**src/rtl/baccarat_pkg.sv**
```systemverilog
// Shared encodings for the baccarat wagering ledger.
//   side_e   : which outcome a bet is placed on
//   result_e : outcome of a finished round
//   state_e  : ledger FSM states
package baccarat_pkg;

   typedef enum logic [1:0] {
      SIDE_NONE   = 2'b00,
      SIDE_PLAYER = 2'b01,
      SIDE_DEALER = 2'b10,
      SIDE_TIE    = 2'b11
   } side_e;

   typedef enum logic [1:0] {
      RES_NONE   = 2'b00,
      RES_PLAYER = 2'b01,
      RES_DEALER = 2'b10,
      RES_TIE    = 2'b11
   } result_e;

   typedef enum logic [1:0] {
      StIdle   = 2'b00,
      StLocked = 2'b01,
      StSettle = 2'b10,
      StBroke  = 2'b11
   } state_e;

endpackage

```
**src/rtl/bet_payout_calc.sv**
```systemverilog
// Combinational round outcome and gross payout for one locked bet.
//   side   : side the bet was placed on (side_e encoding)
//   amount : wager
//   pscore : player final score 0..9
//   dscore : dealer final score 0..9
//   result : round outcome (result_e encoding)
//   payout : amount to credit back, BET_W+5 bits wide
module bet_payout_calc
   import baccarat_pkg::*;
#(
   parameter int unsigned BET_W    = 4,
   parameter int unsigned TIE_MULT = 8
) (
   input  logic [1:0]       side,
   input  logic [BET_W-1:0] amount,
   input  logic [3:0]       pscore,
   input  logic [3:0]       dscore,
   output logic [1:0]       result,
   output logic [BET_W+4:0] payout
);

   localparam int unsigned PAY_W = BET_W + 5;

   logic [PAY_W-1:0] amt_ext;

   always_comb begin
      amt_ext = PAY_W'(amount);

      if (pscore > dscore) begin
         result = RES_PLAYER;
      end else if (dscore > pscore) begin
         result = RES_DEALER;
      end else begin
         result = RES_TIE;
      end

      payout = '0;
      if (result == RES_TIE) begin
         if (side == SIDE_TIE) begin
            payout = PAY_W'((TIE_MULT + 1) * amt_ext);
         end else if (side != SIDE_NONE) begin
            // Player/dealer bets are refunded on a tie.
            payout = amt_ext;
         end
      end else if (side == result) begin
         payout = amt_ext << 1;
      end
   end

endmodule

```
**src/rtl/bet_ledger.sv**
```systemverilog
// Wagering balance for baccarat rounds: accepts one bet per round, locks it,
// and settles it from the final scores when endround rises.
//   slow_clock   : round clock
//   resetb       : synchronous active-low reset
//   bet_valid    : bet request
//   bet_side     : 00 none, 01 player, 10 dealer, 11 tie
//   bet_amount   : wager
//   endround     : round-complete level
//   pscore       : player final score
//   dscore       : dealer final score
//   balance      : current balance
//   bet_locked   : a bet is held for the current round
//   bet_err      : one-cycle pulse, bet rejected
//   payout_valid : one-cycle pulse, settlement done
//   payout       : amount credited at last settlement
//   last_result  : 01 player, 10 dealer, 11 tie, 00 none yet
//   broke        : balance reached 0, ledger frozen until reset
module bet_ledger
   import baccarat_pkg::*;
#(
   parameter int unsigned BAL_W     = 10,
   parameter int unsigned BET_W     = 4,
   parameter int unsigned START_BAL = 100,
   parameter int unsigned TIE_MULT  = 8
) (
   input  logic             slow_clock,
   input  logic             resetb,
   input  logic             bet_valid,
   input  logic [1:0]       bet_side,
   input  logic [BET_W-1:0] bet_amount,
   input  logic             endround,
   input  logic [3:0]       pscore,
   input  logic [3:0]       dscore,
   output logic [BAL_W-1:0] balance,
   output logic             bet_locked,
   output logic             bet_err,
   output logic             payout_valid,
   output logic [BAL_W-1:0] payout,
   output logic [1:0]       last_result,
   output logic             broke
);

   localparam int unsigned PAY_W = BET_W + 5;
   localparam int unsigned SUM_W = ((BAL_W > PAY_W) ? BAL_W : PAY_W) + 1;
   localparam logic [BAL_W-1:0] BAL_MAX   = '1;
   localparam logic [BAL_W-1:0] BAL_START = BAL_W'(START_BAL);

   if (longint'(START_BAL) > ((longint'(1) << BAL_W) - 1)) begin : g_start_bal_check
      $error("bet_ledger: START_BAL does not fit in BAL_W bits");
   end

   state_e           state_q, state_d;
   logic [BAL_W-1:0] balance_q, balance_d;
   logic [BAL_W-1:0] payout_q, payout_d;
   logic [1:0]       side_q, side_d;
   logic [BET_W-1:0] amount_q, amount_d;
   logic [3:0]       pscore_q, pscore_d;
   logic [3:0]       dscore_q, dscore_d;
   logic [1:0]       last_result_q, last_result_d;
   logic             bet_err_q, bet_err_d;
   logic             payout_valid_q, payout_valid_d;
   logic             endround_q;

   logic             settle_ev;
   logic             bet_ok;
   logic [3:0]       calc_p, calc_d;
   logic [1:0]       calc_result;
   logic [PAY_W-1:0] calc_payout;
   logic [SUM_W-1:0] sum;
   logic [BAL_W-1:0] new_bal;

   // In SETTLE the scores captured at the settle edge are used; otherwise
   // the live scores give the outcome for an unbetted round.
   assign calc_p = (state_q == StSettle) ? pscore_q : pscore;
   assign calc_d = (state_q == StSettle) ? dscore_q : dscore;

   bet_payout_calc #(
      .BET_W    (BET_W),
      .TIE_MULT (TIE_MULT)
   ) u_payout (
      .side   (side_q),
      .amount (amount_q),
      .pscore (calc_p),
      .dscore (calc_d),
      .result (calc_result),
      .payout (calc_payout)
   );

   assign settle_ev = endround & ~endround_q;
   assign bet_ok    = bet_valid && (bet_side != SIDE_NONE) && (bet_amount != '0) &&
                      (SUM_W'(bet_amount) <= SUM_W'(balance_q));

   // Saturating credit; payout reports only what actually landed.
   assign sum     = SUM_W'(balance_q) + SUM_W'(calc_payout);
   assign new_bal = (sum > SUM_W'(BAL_MAX)) ? BAL_MAX : sum[BAL_W-1:0];

   always_comb begin
      state_d        = state_q;
      balance_d      = balance_q;
      payout_d       = payout_q;
      side_d         = side_q;
      amount_d       = amount_q;
      pscore_d       = pscore_q;
      dscore_d       = dscore_q;
      last_result_d  = last_result_q;
      bet_err_d      = 1'b0;
      payout_valid_d = 1'b0;

      case (state_q)
         StIdle: begin
            if (bet_ok) begin
               // A settle on the same edge belongs to the previous round.
               balance_d = balance_q - BAL_W'(bet_amount);
               side_d    = bet_side;
               amount_d  = bet_amount;
               state_d   = StLocked;
            end else begin
               bet_err_d = bet_valid;
               if (settle_ev) begin
                  last_result_d  = calc_result;
                  payout_d       = '0;
                  payout_valid_d = 1'b1;
               end
            end
         end
         StLocked: begin
            if (settle_ev) begin
               pscore_d = pscore;
               dscore_d = dscore;
               state_d  = StSettle;
            end
         end
         StSettle: begin
            balance_d      = new_bal;
            payout_d       = new_bal - balance_q;
            payout_valid_d = 1'b1;
            last_result_d  = calc_result;
            state_d        = (new_bal == '0) ? StBroke : StIdle;
         end
         StBroke: begin
            bet_err_d = bet_valid;
            if (settle_ev) begin
               last_result_d = calc_result;
            end
         end
         default: state_d = StIdle;
      endcase
   end

   always_ff @(posedge slow_clock) begin
      if (!resetb) begin
         state_q        <= StIdle;
         balance_q      <= BAL_START;
         payout_q       <= '0;
         side_q         <= SIDE_NONE;
         amount_q       <= '0;
         pscore_q       <= '0;
         dscore_q       <= '0;
         last_result_q  <= RES_NONE;
         bet_err_q      <= 1'b0;
         payout_valid_q <= 1'b0;
         endround_q     <= 1'b0;
      end else begin
         state_q        <= state_d;
         balance_q      <= balance_d;
         payout_q       <= payout_d;
         side_q         <= side_d;
         amount_q       <= amount_d;
         pscore_q       <= pscore_d;
         dscore_q       <= dscore_d;
         last_result_q  <= last_result_d;
         bet_err_q      <= bet_err_d;
         payout_valid_q <= payout_valid_d;
         endround_q     <= endround;
      end
   end

   assign balance      = balance_q;
   assign bet_locked   = (state_q == StLocked) || (state_q == StSettle);
   assign bet_err      = bet_err_q;
   assign payout_valid = payout_valid_q;
   assign payout       = payout_q;
   assign last_result  = last_result_q;
   assign broke        = (state_q == StBroke);

endmodule

```
**config.mk**
```make
export PLATFORM = asap7
export DESIGN_NAME = bet_ledger
export DESIGN_NICKNAME = d
export VERILOG_FILES = /design/src/rtl/baccarat_pkg.sv /design/src/rtl/bet_payout_calc.sv /design/src/rtl/bet_ledger.sv
export SDC_FILE = /design/constraint.sdc
export NUM_CORES = 1
export LEC_CHECK = 0
export BUFFER_PORTS_ARGS = -buffer_cell BUFx2_ASAP7_75t_R
export CORE_MARGIN = 1.2
export CORE_UTILIZATION = 35
export CORNER = TC
export CTS_BUF_LIST = BUFx16f_ASAP7_75t_R
export DETAILED_ROUTE_END_ITERATION = 12
export GPL_TIMING_DRIVEN = 0
export PLACE_DENSITY = 0.55
export SLEW_MARGIN = 20
export SYNTH_ARGS = -nofsm -noshare
export SYNTH_HDL_FRONTEND = slang
export SYNTH_SLANG_ARGS = --single-unit
```
**constraint.sdc**
```tcl
# times in ps, capacitances in fF
create_clock -name slow_clock -period 870 [get_ports slow_clock]
set_input_delay 43.5 -clock slow_clock [delete_from_list [all_inputs] [get_ports slow_clock]]
set_output_delay 43.5 -clock slow_clock [all_outputs]
set_load 2 [all_outputs]
```
* Yosys cells after proc, flatten, opt, wreduce, memory -nomap -nowiden *
Index checks and enable logic that the tools add are counted.

word-level totals
  register bits = 41
  word-level logic and storage cells = 75
  output and inout port bits = 26

operators by class
  multiplexer cells = 26
  equality and inequality tests = 10
  $mul = 1
  $add $sub $neg = 3
  magnitude comparators = 4
  reductions and logical operators = 18
  bitwise operators = 2

operators by type and width
  operator              count
  $mux 10               4
  $pmux 10 s2           2
  $mux 9                2
  $mux 2                6
  $mux 4                3
  $pmux 2 s3            2
  $add 10x9->11         1
  $gt 11x10->1 const B  1
  $le 4x10->1           1
  $logic_not 10->1      1
  $sub 10x10->10        1
  $sub 10x4->10         1
  $eq 2x2->1 const B    4
  $gt 4x4->1            2
  $mul 4x4->8 const A   1
  $ne 2x2->1 const B    4
  $reduce_and 2->1      4
  $reduce_and 3->1      2
  $reduce_bool 2->1     3
  $reduce_bool 3->1     2
  $mux 5                1
  $mux 1                4
  $pmux 1 s2            2
  $reduce_bool 4->1     1
  7 further kinds       9

* Depth between registers and ports, before layout *
Gate-level depths: netlist of run 1.

  word-level depth = 14
  gate-level depth with buffers = 23
  depth with buffers taken out = 17

* Hierarchy *
Synthesis of run 1 repeated with hierarchy kept, for this count alone.

unflattened totals
  cells, all modules = 449
  area total of the unflattened synthesis = 53.669 µm²

modules (own cells, without submodules)
  module           times used  cells each  area an instance (µm²)
  bet_ledger       1           386         46.846
  bet_payout_calc  1           63          6.823

* Worst setup path after synthesis of run 1 *
No wires, ideal clock.

  kind = flip-flop to flip-flop
  start point = register state_q[1]
  end point = register payout_q[7], in the netlist payout[7]
  period minus slack after synthesis = 707.2 ps
  path buffers = 3
  required time = 863.7 ps
  data arrival time = 700.9 ps
  slack = 162.8 ps
  cell stages (with the launch flop) = 20
  cells stage by stage = DFFHQNx1 -> INVx1 -> BUFx2 -> AND4x1 -> OR4x1 -> OR4x1 -> BUFx6f -> BUFx3 -> AND5x1 -> OA21x2 -> AO21x1 -> FAx1 -> FAx1 -> INVx1 -> MAJx2 -> MAJx2 -> MAJx2 -> AO222x2 -> AND5x1 -> OR3x1

between the ends
  longest elaborated chain between the ends = 13
  elaborated cells between the ends (all ways) = 21

RTL lines
  element                           RTL line                                               text
  start, declared                   bet_ledger.sv:52                                       state_e state_q, state_d;
  start signal, assigned            bet_ledger.sv:152                                      state_q <= StIdle;
  start signal, assigned            bet_ledger.sv:164                                      state_q <= state_d;
  $eq 2x2->1                        bet_ledger.sv:74, bet_ledger.sv:75, bet_ledger.sv:109
  $mux 4, on equally long branches  bet_ledger.sv:75, bet_ledger.sv:74
  $gt 4x4->1                        bet_payout_calc.sv:31                                  end else if (dscore > pscore) begin
  $mux 1                            bet_payout_calc.sv:31
  $mux 2                            bet_payout_calc.sv:29                                  if (pscore > dscore) begin
  $eq 2x2->1                        bet_payout_calc.sv:45                                  end else if (side == result) begin
  $mux 5                            bet_payout_calc.sv:45
  $mux 9                            bet_payout_calc.sv:38                                  if (result == RES_TIE) begin
  $add 10x9->11                     bet_ledger.sv:94                                       assign sum = SUM_W'(balance_q) + SUM_W'(calc_payout);
  $gt 11x10->1                      bet_ledger.sv:95                                       assign new_bal = (sum > SUM_W'(BAL_MAX)) ? BAL_MAX : sum[BAL_W-1:0];
  $mux 10                           bet_ledger.sv:95
  $sub 10x10->10                    bet_ledger.sv:135                                      payout_d = new_bal - balance_q;
  $pmux 10 s2                       bet_ledger.sv:109                                      case (state_q)
  end signal, assigned              bet_ledger.sv:166                                      payout_q <= payout_d;
  end, declared                     bet_ledger.sv:54                                       logic [BAL_W-1:0] payout_q, payout_d;

Parallel ways exist; a longest one is shown, timed or not.
A chain may end at the register's enable or synchronous reset.

* Worst setup path in the final report of run 1 *
Ends and elaborated chain as after synthesis.

==> results of run 1 <==
registers in the layout, summed over array words and instances, names as in the netlist:
signal        cells
balance          10
payout            8
amount_q          4
dscore_q          4
pscore_q          4
last_result       2
side_q            2
state_q           2
bet_err           1
endround_q        1
payout_valid      1
where the power goes:
group          switching [mW]  total, mW  internal, mW
clock network          0.0236     0.0716        0.0481
registers             0.00401     0.0645        0.0605
logic                  0.0433     0.0835        0.0401
total                  0.0709      0.220         0.149
critical path, stage by stage (launching register included):
cell	delay [ps]
DFFHQNx1	72
INVx1	31
BUFx2	42
AND4x1	23
OR4x1	38
OR4x1	42
BUFx6f	24
BUFx3	30
AND5x1	28
OA21x2	23
AO21x1	31
FAx1	56
FAx1	89
INVx1	30
MAJx2	39
MAJx2	35
MAJx2	37
AO222x2	45
AND5x1	24
OR3x1	28
area by class of cell:
cell class	count	area [µm²]	area share, %
tap	86	2.51	4.36
buffer	29	2.55	4.44
tie	2	0.0875	0.152
multi-input combinational	297	33.6	58.5
timing repair buffer	41	2.99	5.20
sequential	39	11.4	19.8
clock buffer	6	1.92	3.35
clock inverter	2	0.117	0.203
inverter	52	2.33	4.06
how the worst max path moves through the flow:
| stage | from | endpoint | slack (ps) | cells after the start |
|---|---|---|---|---|
| after floorplan | state_q[1] | payout[7] | 163 | 19 |
| after global placement | state_q[1] | payout[7] | 99 | 19 |
| after detailed placement | state_q[1] | payout[7] | 97 | 19 |
| after CTS | state_q[1] | payout[7] | 94 | 19 |
| after global routing | state_q[1] | payout[7] | 68 | 19 |
| final | state_q[1] | payout[7] | 91 | 19 |
cells in the mapped netlist, types with 2 or more instances:
cell	count	share of area, %
NAND3x1	4	1.3
AND3x1	18	3.2
AO21x1	27	4.7
AND4x1	8	1.6
OR4x1	6	1.2
OA222x2	2	0.70
OA31x2	3	1.3
AOI22x1	2	0.58
OAI22x1	2	0.58
XNOR2x2	14	4.5
AO32x1	8	1.9
MAJx2	10	2.6
INVx1	50	4.4
BUFx6f	3	0.88
AOI211x1	6	2.1
BUFx3	2	0.35
XOR2x2	4	1.3
OR3x1	13	2.3
AND2x2	17	3.0
OR2x2	8	1.4
NAND2x1	30	5.3
DFFHQNx1	39	23
OAI21x1	12	2.8
OA22x2	3	0.88
OA211x2	31	7.2
NOR3x1	2	0.64
FAx1	4	1.6
OA21x2	20	4.1
BUFx2	23	3.4
AND5x1	6	1.4
NOR2x1	16	2.8
AOI21x1	10	2.3
AO211x2	4	1.9
metrics by stage:
stage	utilization [%]	instance area, µm²	instances
4_1_cts	41.7	57.5	554
6_report	41.7	57.5	554
2_1_floorplan	-	50.0	419
5_1_grt	41.7	57.5	554
3_3_place_gp	40.2	55.5	546
3_5_place_dp	40.2	55.5	546
cell families after synthesis:
logic type,count (synthesis)
AOI/OAI and AO/OA,134
DFF,39
other,1
adders and majority gates,14
xor gates and xnor gates,19
and+or+nand+nor,130
buffers and inverters,81
cells in the final DEF (no fill, tap or decap), types with 3 or more instances in the layout:
cell / synthesis / layout
XOR2x2: 4 / 4
NOR2x1: 16 / 16
AOI211x1: 6 / 6
NAND2x1: 30 / 30
OA22x2: 3 / 3
XNOR2x2: 14 / 14
INVx1: 50 / 50
AO211x2: 4 / 4
AND5x1: 6 / 6
AND4x1: 8 / 8
OR3x1: 13 / 13
OA21x2: 20 / 20
DFFHQNx1: 39 / 39
OAI21x1: 12 / 12
BUFx16f: 0 / 6
OA211x2: 31 / 31
NAND3x1: 4 / 4
MAJx2: 10 / 10
OR2x2: 8 / 8
AO32x1: 8 / 8
FAx1: 4 / 4
AND2x2: 17 / 17
AND3x1: 18 / 18
AO21x1: 27 / 27
INVx2: 1 / 3
BUFx2: 23 / 64
OA31x2: 3 / 3
OR4x1: 6 / 6
AOI21x1: 10 / 10
BUFx6f: 3 / 3
per-layer routing:
layer	vias up	global-route usage, %	routed length (µm)
M7	-	0	0
M4	21	1.90	78
M3	184	14.2	571
M1	1565	-	-
M2	2214	16.5	514
M6	0	0	0
M5	0	0.830	11
==> results.txt, run 1 <==
- Number of warnings reported in the yosys synthesis log: 1
- Averaged over all synthesized cells, the footprint is 0.119 µm².
* Worst slack on hold paths: 26.4 ps
- Initial standard-cell utilization of the core: 36.2%
- Measured against its own limit, the worst slew margin works out to 70.8%.
* Instance count along the most critical hold path: 2
* Endpoint, Worst Hold: endround_q
- Placement Setup Slack: roughly 100 ps
* GRT Overall Usage: 6.95%
- The total area inside the core boundary comes to around 140 µm².
- The first global-routing pass estimated around 1900 µm of wire.
* LEAKAGE: 54.4 nW
- Setup slack of the most critical reg-to-reg path: 91 ps
- Number of instances resized during post-cts repair: 0
- Ys flop type: DFFHQNx1
* Largest net degree at the start of global routing: 13
- Number of buffer cells added on primary ports: 41
* Startpoint of the lowest-slack register-to-register path: state_q[1]
* Routed WL: 1180 µm
* Number of hold-repair buffers added at the cts stage: 0
- The max-slew violation count came to 0.
- Run status: finished, final reports clean
* Startpoint type of the worst setup path: register
- The detailed router placed 3984 vias in this run.
- Filler Cell Count: 721
- The number of endpoints with negative hold slack in the final report was 0.
- Across all setup checks in the final design, the least slack found is 90.9 ps.
* Worst-skew pair later-pin latency: 41 ps
- Std-Cell Rows: between 40 and 50
* Largest family of logic cells by synthesized area: compound AO/OA/AOI/OAI gates
- For the pin with the worst max-slew slack, the measured transition is about 94 ps.
* Number of clock sinks: 39
- H-tree levels: 2
- 0 antenna diodes ended up in the layout.
- In this run, CTS created clock tree buffers numbering 5.
- Min cycle time layout: 779 ps
- Global routing finished with a remaining overflow of 0.
- After Yosys synthesis, XOR and XNOR cells account for 6.13% of the synthesized area.
- IR analysis of the VDD net gives a maximum drop of ~0.0017 V.
- Measured along the y axis, the die boundary spans 14.3 µm.
- For this run, the top clock speed supported by timing is 1280 MHz.
- Share of the synthesized area in compound gates (AO/OA/AOI/OAI): 32.4%
* Post-CTS setup-driven buffer insertion count: 0
* HPWL reported at the end of detailed placement: 936 µm
- Area growth from synthesis to layout: 15.2%
* Hold path startpoint: endround
* Clock tree from TritonCTS: built
* GP Congestion: 0.563
- Power, Total: roughly 0.22 mW
* Arrival time at the worst endpoint: 814 ps
- Total power density per cell area: 3820 mW/mm²
- Setup repair after global routing left no endpoint under its margin.
- Fraction of final layout cells sized beyond drive strength 1: approximately 43%
- Combined area of all synthesized cells: around 50 µm²
- Register area share after synthesis: 22.8%
* Depth of the worst register-to-register path: 19
* Total die area: 206 µm²
- By startpoint and endpoint, the worst setup path is classified as reg2reg.
- Remaining DRCs: 0
- The tool flagged a number of max-cap violations equal to 0.
* Number of unique standard cell types used by synthesis: 44
* 1st-pass router iterations: 3
- The synthesized design contains 39 register bits.
* Nets: 489
* Clock transition at the registers of the reported paths: about 12 ps
- Of the total synthesized cell area, the portion taken by full adders, half adders and majority gates is 4.26%.
- The path class of the tightest hold or removal check is in2reg.
- Crit Reg-Reg Endpoint: payout[7]
- The number of global-route vias before repair is 3658.
- STA classifies the critical path endpoint as a register.
* Number of vias per cell after detailed routing: 7.19
- Setup violations remaining at the end of the flow were counted as 0.
* Initial drt markers: 65
- Gate count of the mapped netlist: 418
- Clock Path Buffers: 2
- Ratio of final minimum period to clock period: approximately nine tenths
- Simple-gate portion of the synthesized area: 24.6%
* Average routed wire per standard cell: about 2.1 µm
* Async set-or-reset flop fraction in the synthesized netlist: 0%
- Pin placement for this block handled 44 I/O pins.
- Worst EP required: 905 ps
- Clock skew on the completed layout was measured at 3.11 ps.
- The detail route stage leaves a number of antenna-violating nets equal to 0.
- The tree is rooted in a BUFx16f.
- In this run the worst path has a maximum fanout of 10.
- For the final routed database, the setup TNS stands at 0 ps.
- Die width: 14.3 µm
Note: power is estimated with default switching activity, not from simulation.
==> run 2, diff against run 1 <==
--- a/config.mk
+++ b/config.mk
@@ -7,12 +7,12 @@
 export LEC_CHECK = 0
 export BUFFER_PORTS_ARGS = -buffer_cell BUFx2_ASAP7_75t_R
 export CORE_MARGIN = 1.2
-export CORE_UTILIZATION = 35
+export CORE_UTILIZATION = 45
 export CORNER = TC
 export CTS_BUF_LIST = BUFx16f_ASAP7_75t_R
 export DETAILED_ROUTE_END_ITERATION = 12
 export GPL_TIMING_DRIVEN = 0
-export PLACE_DENSITY = 0.55
+export PLACE_DENSITY = 0.67
 export SLEW_MARGIN = 20
 export SYNTH_ARGS = -nofsm -noshare
 export SYNTH_HDL_FRONTEND = slang
==> run 2 against run 1 <==
Against the previous run: global-route usage is 1.2 points higher; clock power hardly changed; worst setup slack better by 1.6 ps; routed wire length is 4.3% lower; count of clock-buffer cells in the layout stayed put; critical path depth stayed put; largest power group unchanged.
==> results.txt, run 2 (synthesis results as in run 1) <==
- Slew headroom: 71.1% (+0.34 points)
- Total power density per cell area: 3830 mW/mm² (+0.46%)
- The final estimated routing congestion in global placement came to 0.559 (-0.82%).
- The biggest fanout along the worst timing path was 10 (unchanged).
- Summed area of non-filler cells in the final layout: 57.2 µm² (-0.53%)
- The tightest min-delay check is of the in2reg type.
- Remaining DRCs: 0 (unchanged)
- Overall via count from detail_route: 3996 (+0.30%)
* Clock Path Buffers: 2 (unchanged)
- Std-Cell Rows: 38 (-12%)
- The number of cells upsized or downsized after cts was 0 (unchanged).
- I/O pins: 44 (unchanged)
* Worst EP required: 905 ps (about the same)
* Length of routed wiring on M2: 437 µm (-15%)
- Power, Total: 0.219 mW (about the same)
* Via count of the first global-routing pass: 3684 (+0.71%)
- Number of clock sinks: 39 (unchanged)
* Most frequent cells in the layout: BUFx2 (64), INVx1 (51), DFFHQNx1 (39), OA211x2 (31), NAND2x1 (30)
* Number of hold-repair buffers added at the cts stage: 0 (unchanged)
- Number of buffer cells added on primary ports: 41 (unchanged)
- The pin count of the biggest net entering global routing is 13 (unchanged).
* Post-CTS setup-driven buffer insertion count: 0 (unchanged)
- 1st-pass router iterations: 4 (+1)
- The mean routed wirelength per cell came to 2.07 µm (-2.5%).
- The all-layer global routing usage was 8.18% (+1.2 points).
- Hold Vio Cnt, Final: 0 (unchanged)
- Y dimension of the die: 12.9 µm (-9.8%)
* Area of the multi-input gates: 33.6 µm² (unchanged)
* Peak VDD IR: 0.00212 V (+25%)
- The clock slew at the register clock pins of the worst setup and hold paths is 11 ps (about the same).
* HPWL reported at the end of detailed placement: 889 µm (-5.1%)
- Num CTS Buffers: 5 (unchanged)
- The ratio of routed vias to standard cells is 7.35 (+2.1%).
- Most common library cell in the layout ignoring fill and taps: BUFx2
- The reported leakage power came to 54.4 nW (about the same).
- The sum of negative setup slack is 0 ps (unchanged).
- The tree is rooted in a BUFx16f.
* Worst-skew pair later-pin latency: 41 ps (about the same)
- The maximum level of the CTS H-tree was 2 (unchanged).
* Initial standard-cell utilization of the core: 46.5% (+10 points)
- Non-filler cells, final: 544 (-1.8%)
- The measured slew at the worst slew-check pin is 92.5 ps (-1.10 ps).
- The flow ran to the end, and the final reports show no timing, DRC or antenna violations.
- Compared with the post-synthesis result, the final layout area differs by 14.6%.
* Clock tree from TritonCTS: built
* Final setup violation count: 0 (unchanged)
- The number of violations of the max-capacitance limit came to 0 (unchanged).
* Ratio of final minimum period to clock period: 89.4% (-0.18 points)
* FF+latch area: 11.4 µm² (unchanged)
* M3 Wirelength: 569 µm (-0.35%)
* Min cycle time layout: 777 ps (-1.59 ps)
- The arrival time at the worst endpoint was 813 ps (about the same).
- Critical path start-end classification: reg2reg
- The remaining global-route overflow came to 0 (unchanged).
* Global-route wire length before repair: 1780 µm (-4.9%)
* Util after Layout: 53.2% (+12 points)
- Sum of M4 wire segment lengths after detailed routing: 104 µm (+33%)
- Total die area: 167 µm² (-19%)
- The share of cells above drive strength 1 was 42.7% (-0.21 points).
- The number of cells after detailed placement came to 536 (-1.8%).
- Initial drt markers: 98 (+51%)
- Worst slack on hold paths: 27.7 ps (+1.33 ps)
- The number of flip-flops under the largest register name was 10 (unchanged).
* Routed WL: 1130 µm (-4.3%)
- Startpoint type of the worst setup path: register
- The post-layout worst setup margin is 92.5 ps (+1.59 ps).
- The chip width came to 12.9 µm (-9.8%).
* Setup repair after global routing missed its margin: no
* Area of the placeable core: 107 µm² (-22%)
* Remaining antenna violation count after routing: 0 (unchanged)
* Type of element capturing the critical path: register
- The worst setup slack before clock tree synthesis was 103 ps (+5.54 ps).
* Max Clock Freq: 1290 MHz (+0.20%)
* Ant. Diodes: 0 (unchanged)
- Number of pins with negative max-slew slack in the final report: 0 (unchanged)
- Clk_skew: 2.98 ps (-0.134 ps)
- Filler Cell Count: 606 (-16%)
- Nets: 489 (unchanged)
* Area after detailed placement: 55.2 µm² (-0.53%)
## run 2: cell count changes in the layout (fill, tap and decap cells not counted)
cell	delta
INVx1	+1
INVx2	-1
## run 2: final cells by class
cell class | count | area share (%)
multi-input combinational | 297 | 58.8
sequential | 39 | 19.9
timing repair buffer | 41 | 5.22
buffer | 29 | 4.46
inverter | 52 | 4.08
tap | 76 | 3.87
clock buffer | 6 | 3.36
clock inverter | 2 | 0.178
tie | 2 | 0.153
## run 2: power by group
part	switching, mW	internal, mW	leakage [nW]
registers	0.00398	0.0604	8.66
logic	0.0435	0.0401	42.6
clock network	0.0234	0.0480	3.15
## run 2: worst paths after layout
check / slack, ps / cells past startpoint / end / from
worst max-delay path: 93 / 19 / payout[7] / state_q[1]
worst min register to register: 71 / 3 / last_result[0] / last_result[0]
worst min-delay path: 28 / 2 / endround_q / endround
worst max register to register: 93 / 19 / payout[7] / state_q[1]
## run 2: per-layer routing
| layer | vias to the layer above | track usage (%) | share of wire (%) |
|---|---|---|---|
| M4 | 22 | 2.54 | 9.2 |
| M5 | 0 | 0.938 | 1.2 |
| M7 | - | 0 | 0 |
| M6 | 0 | 0 | 0 |
| M1 | 1565 | - | - |
| M2 | 2191 | 18.2 | 39 |
| M3 | 218 | 17.7 | 51 |
## run 2: worst max-delay path, stage by stage, from the launching register on
cell      delay, ps
DFFHQNx1         74
INVx1            30
BUFx2            41
AND4x1           24
OR4x1            38
OR4x1            43
BUFx6f           24
BUFx3            29
AND5x1           28
OA21x2           23
AO21x1           32
FAx1             56
FAx1             89
INVx1            28
MAJx2            38
MAJx2            34
MAJx2            37
AO222x2          45
AND5x1           25
OR3x1            28
==> run 3, diff against run 2 <==
--- a/config.mk
+++ b/config.mk
@@ -5,14 +5,14 @@
 export SDC_FILE = /design/constraint.sdc
 export NUM_CORES = 1
 export LEC_CHECK = 0
-export BUFFER_PORTS_ARGS = -buffer_cell BUFx2_ASAP7_75t_R
+export BUFFER_PORTS_ARGS = -buffer_cell BUFx4_ASAP7_75t_R
 export CORE_MARGIN = 1.2
-export CORE_UTILIZATION = 45
+export CORE_UTILIZATION = 52
 export CORNER = TC
 export CTS_BUF_LIST = BUFx16f_ASAP7_75t_R
 export DETAILED_ROUTE_END_ITERATION = 12
 export GPL_TIMING_DRIVEN = 0
-export PLACE_DENSITY = 0.67
+export PLACE_DENSITY = 0.75
 export SLEW_MARGIN = 20
 export SYNTH_ARGS = -nofsm -noshare
 export SYNTH_HDL_FRONTEND = slang
==> run 3 against run 2 <==
Against the previous run: combinational power increased by 2.6%; count of clock-buffer cells in the layout decreased by 1; non-clock buffer count unchanged; die area decreased by 11%; cell count decreased by 1.1%; sequential power about the same; worst hold slack improved by 6.2 ps; core utilization increased by 9.9 points; largest power group unchanged; highest routed layer unchanged.
==> results.txt, run 3 (synthesis results as in run 1) <==
- The flow ran to the end, and the final reports show no timing, DRC or antenna violations.
* GP Congestion: 0.585 (+4.8%)
- The switching power is 0.0703 mW (-0.76%).
* Critical path cell sequence: INVx1 > BUFx2 > AND4x1 > OR4x1 > OR4x1 > BUFx6f > BUFx3 > AND5x1 > OA21x2 > AO21x1 > FAx1 > FAx1 > INVx1 > MAJx2 > MAJx2 > MAJx2 > AO222x2 > AND5x1 > OR3x1
* Combinational share of power: 40.1% (+2.0 points)
- The maximum number of buffers from clock root to sink was 2 (unchanged).
- 1st-pass router iterations: 4 (unchanged)
- Depth of the worst register-to-register path: 19 (unchanged)
- Worst-skew pair later-pin latency: 41 ps (about the same)
- Worst EP required: 904 ps (about the same)
- The chip width was 12.2 µm (-5.7%).
* Initial drt markers: 78 (-20%)
- Arrival time at the worst endpoint: 802 ps (-10 ps)
- The maximum level of the CTS H-tree was 2 (unchanged).
- The part of the cycle the worst path needs came to 88.3% (-1.1 points).
- The measured slew at the worst slew-check pin is 87.9 ps (-4.52 ps).
- Ant. Diodes: 0 (unchanged)
- Number of pins with negative max-slew slack in the final report: 0 (unchanged)
* Slew headroom: 72.5% (+1.4 points)
- Clock transition at the registers of the reported paths: 11 ps (about the same)
- Buffer cell driving the clock tree root: BUFx16f
* Post-CTS setup-driven buffer insertion count: 0 (unchanged)
* Remaining antenna violation count after routing: 0 (unchanged)
- Critical Path Fanout Max: 10 (unchanged)
- The number of top-level pins came to 44 (unchanged).
* GRT Overall Usage: 8.76% (+0.58 points)
* Net switching fraction of the power: 32.9% (+0.58 points)
- The cell area power density is 3690 mW/mm² (-3.8%).
- The die outline area is 149 µm² (-11%).
- The sum of negative setup slack is 0 ps (unchanged).
- GR Overflow Total: 0 (unchanged)
- Cell-internal power: 0.144 mW (-3.3%)
- The slack of the worst reg-to-reg path came to 102 ps (+10 ps).
* Max FFs per register: 10 (unchanged)
- Std-Cell Rows: 35 (-7.9%)
* Number of instances resized during post-cts repair: 0 (unchanged)
- The total area of sequential cells was 11.4 µm² (unchanged).
- The core region area came to 91.9 µm² (-15%).
- The number of global-route vias before repair is 3648 (-0.98%).
* HPWL reported at the end of detailed placement: 867 µm (-2.4%)
- The maximum clock frequency came to 1300 MHz (+1.3%).
- The library cell used most frequently in the layout, excluding fill and tap cells, is INVx1.
- Hold Vio Cnt, Final: 0 (unchanged)
- The worst register-to-register path begins at state_q[1].
* Routed WL: 1090 µm (-3.5%)
* Filler Cell Count: 520 (-14%)
- The post-route M2 wirelength is 430 µm (-1.6%).
- The total area of multi-input combinational cells was 33.6 µm² (unchanged).
* Num CTS Buffers: 5 (unchanged)
- Buffers plus inverters on the worst setup path: 5 (unchanged)
* Highest cell delay on the worst timing path: 85 ps (-4 ps)
- Instance count along the most critical hold path: 2 (unchanged)
- Delay-heaviest family, CP: adder cells
- The ratio of routed vias to standard cells came to 7.40 (+0.79%).
* Clk_skew: 2.43 ps (-0.555 ps)
* Share of power burned in registers: 30.2% (+0.8 points)
- M3 Wirelength: 547 µm (-3.9%)
* Worst min-delay path category: in2reg
- The maximum vdd drop was 0.00173 V (-19%).
- Hold path startpoint: endround
- The mean routed wirelength per cell is 2.02 µm (-2.4%).
- Min cycle time layout: 768 ps (-9.69 ps)
* Number of hold-repair buffers added at the cts stage: 0 (unchanged)
* Critical path start-end classification: reg2reg
- The final layout net count was 489 (unchanged).
- Global-route wire length before repair: 1730 µm (-2.7%)
* Crit Reg-Reg Endpoint: payout[7]
- Endpoint, Worst Hold: endround_q
- Sum of M4 wire segment lengths after detailed routing: 90 µm (-13%)
* Overall via count from detail_route: 3983 (-0.33%)
- The number of sinks driven by the clock tree came to 39 (unchanged).
- Setup repair after global routing missed its margin: no
- TritonCTS built the clock tree.
- Initial standard-cell utilization of the core: 54.4% (+7.9 points)
* Area growth from synthesis to layout: 16.1%
* Most frequent cells in the layout: INVx1 (50), BUFx4 (41), DFFHQNx1 (39), OA211x2 (31), NAND2x1 (30)
* Dominant cell type by count on the critical path: MAJx2
- The reported leakage power was 56.9 nW (+4.6%).
- The number of violations of the max-capacitance limit was 0 (unchanged).
- Y dimension of the die: 12.2 µm (-5.7%)
- Crit path max-delay cell type: FAx1
- The overall power after layout was 0.214 mW (-2.5%).
- Clock share of power: 29.7% (-2.8 points)
- Startpoint type of the worst setup path: register
- The pin count of the biggest net entering global routing came to 13 (unchanged).
- The count of buffers inserted at the top-level ports was 41 (unchanged).
* Remaining DRCs: 0 (unchanged)
- Type of element capturing the critical path: register
- The share of cells above drive strength 1 was 42.9% (+0.21 points).
* Final setup violation count: 0 (unchanged)
## run 3: cell types whose count changed in the layout (fill, tap and decap cells not counted), sizes merged
cell / previous run / this run
BUF: 76 / 75
INV: 54 / 55
## run 3: area by class of cell
type                            count  area share, %
Multi-Input combinational cell    297           58.0
Sequential cell                    39           19.6
Tie cell                            2          0.151
Inverter                           52           4.02
Clock inverter                      3          0.327
Clock buffer                        5           2.77
Timing Repair Buffer               41           7.21
Tap cell                           70           3.52
Buffer                             29           4.40
## run 3: power groups by stage
stage                     sequential (mW)  combinational (mW)  clock (mW)
after CTS                          0.0646              0.0858      0.0637
after detailed placement           0.0658              0.0856           0
after floorplan                    0.0652              0.0713           0
after global routing               0.0647              0.0894      0.0659
final                              0.0645              0.0858      0.0636
after global placement             0.0658              0.0849           0
## run 3: worst max path at each step
stage	slack, ps	endpoint	depth (start not counted)	startpoint
after floorplan	163	payout[7]	19	state_q[1]
after global placement	114	payout[7]	19	state_q[1]
after detailed placement	110	payout[7]	19	state_q[1]
after CTS	106	payout[7]	19	state_q[1]
after global routing	75	payout[7]	19	state_q[1]
final	102	payout[7]	19	state_q[1]
## run 3: layer usage
layer | track usage (%) | up-vias | part of all wire, %
M7 | 0 | - | 0
M6 | 0 | 0 | 0
M5 | 1.26 | 0 | 1.7
M4 | 2.16 | 28 | 8.3
M3 | 18.7 | 230 | 50
M2 | 19.9 | 2160 | 40
M1 | - | 1565 | -
## run 3: through the flow
stage	cells	worst slack [ps]	util, %	area [µm²]	hold slack, ps
finish	538	102	63.1	58.0	34.0
global route	538	74.8	63.1	58.0	31.9
CTS	538	106	63.1	58.0	34.5
detailed placement	530	110	61.2	56.2	72.8
global placement	530	114	61.2	56.2	71.3
floorplan	419	163	-	50.0	50.5
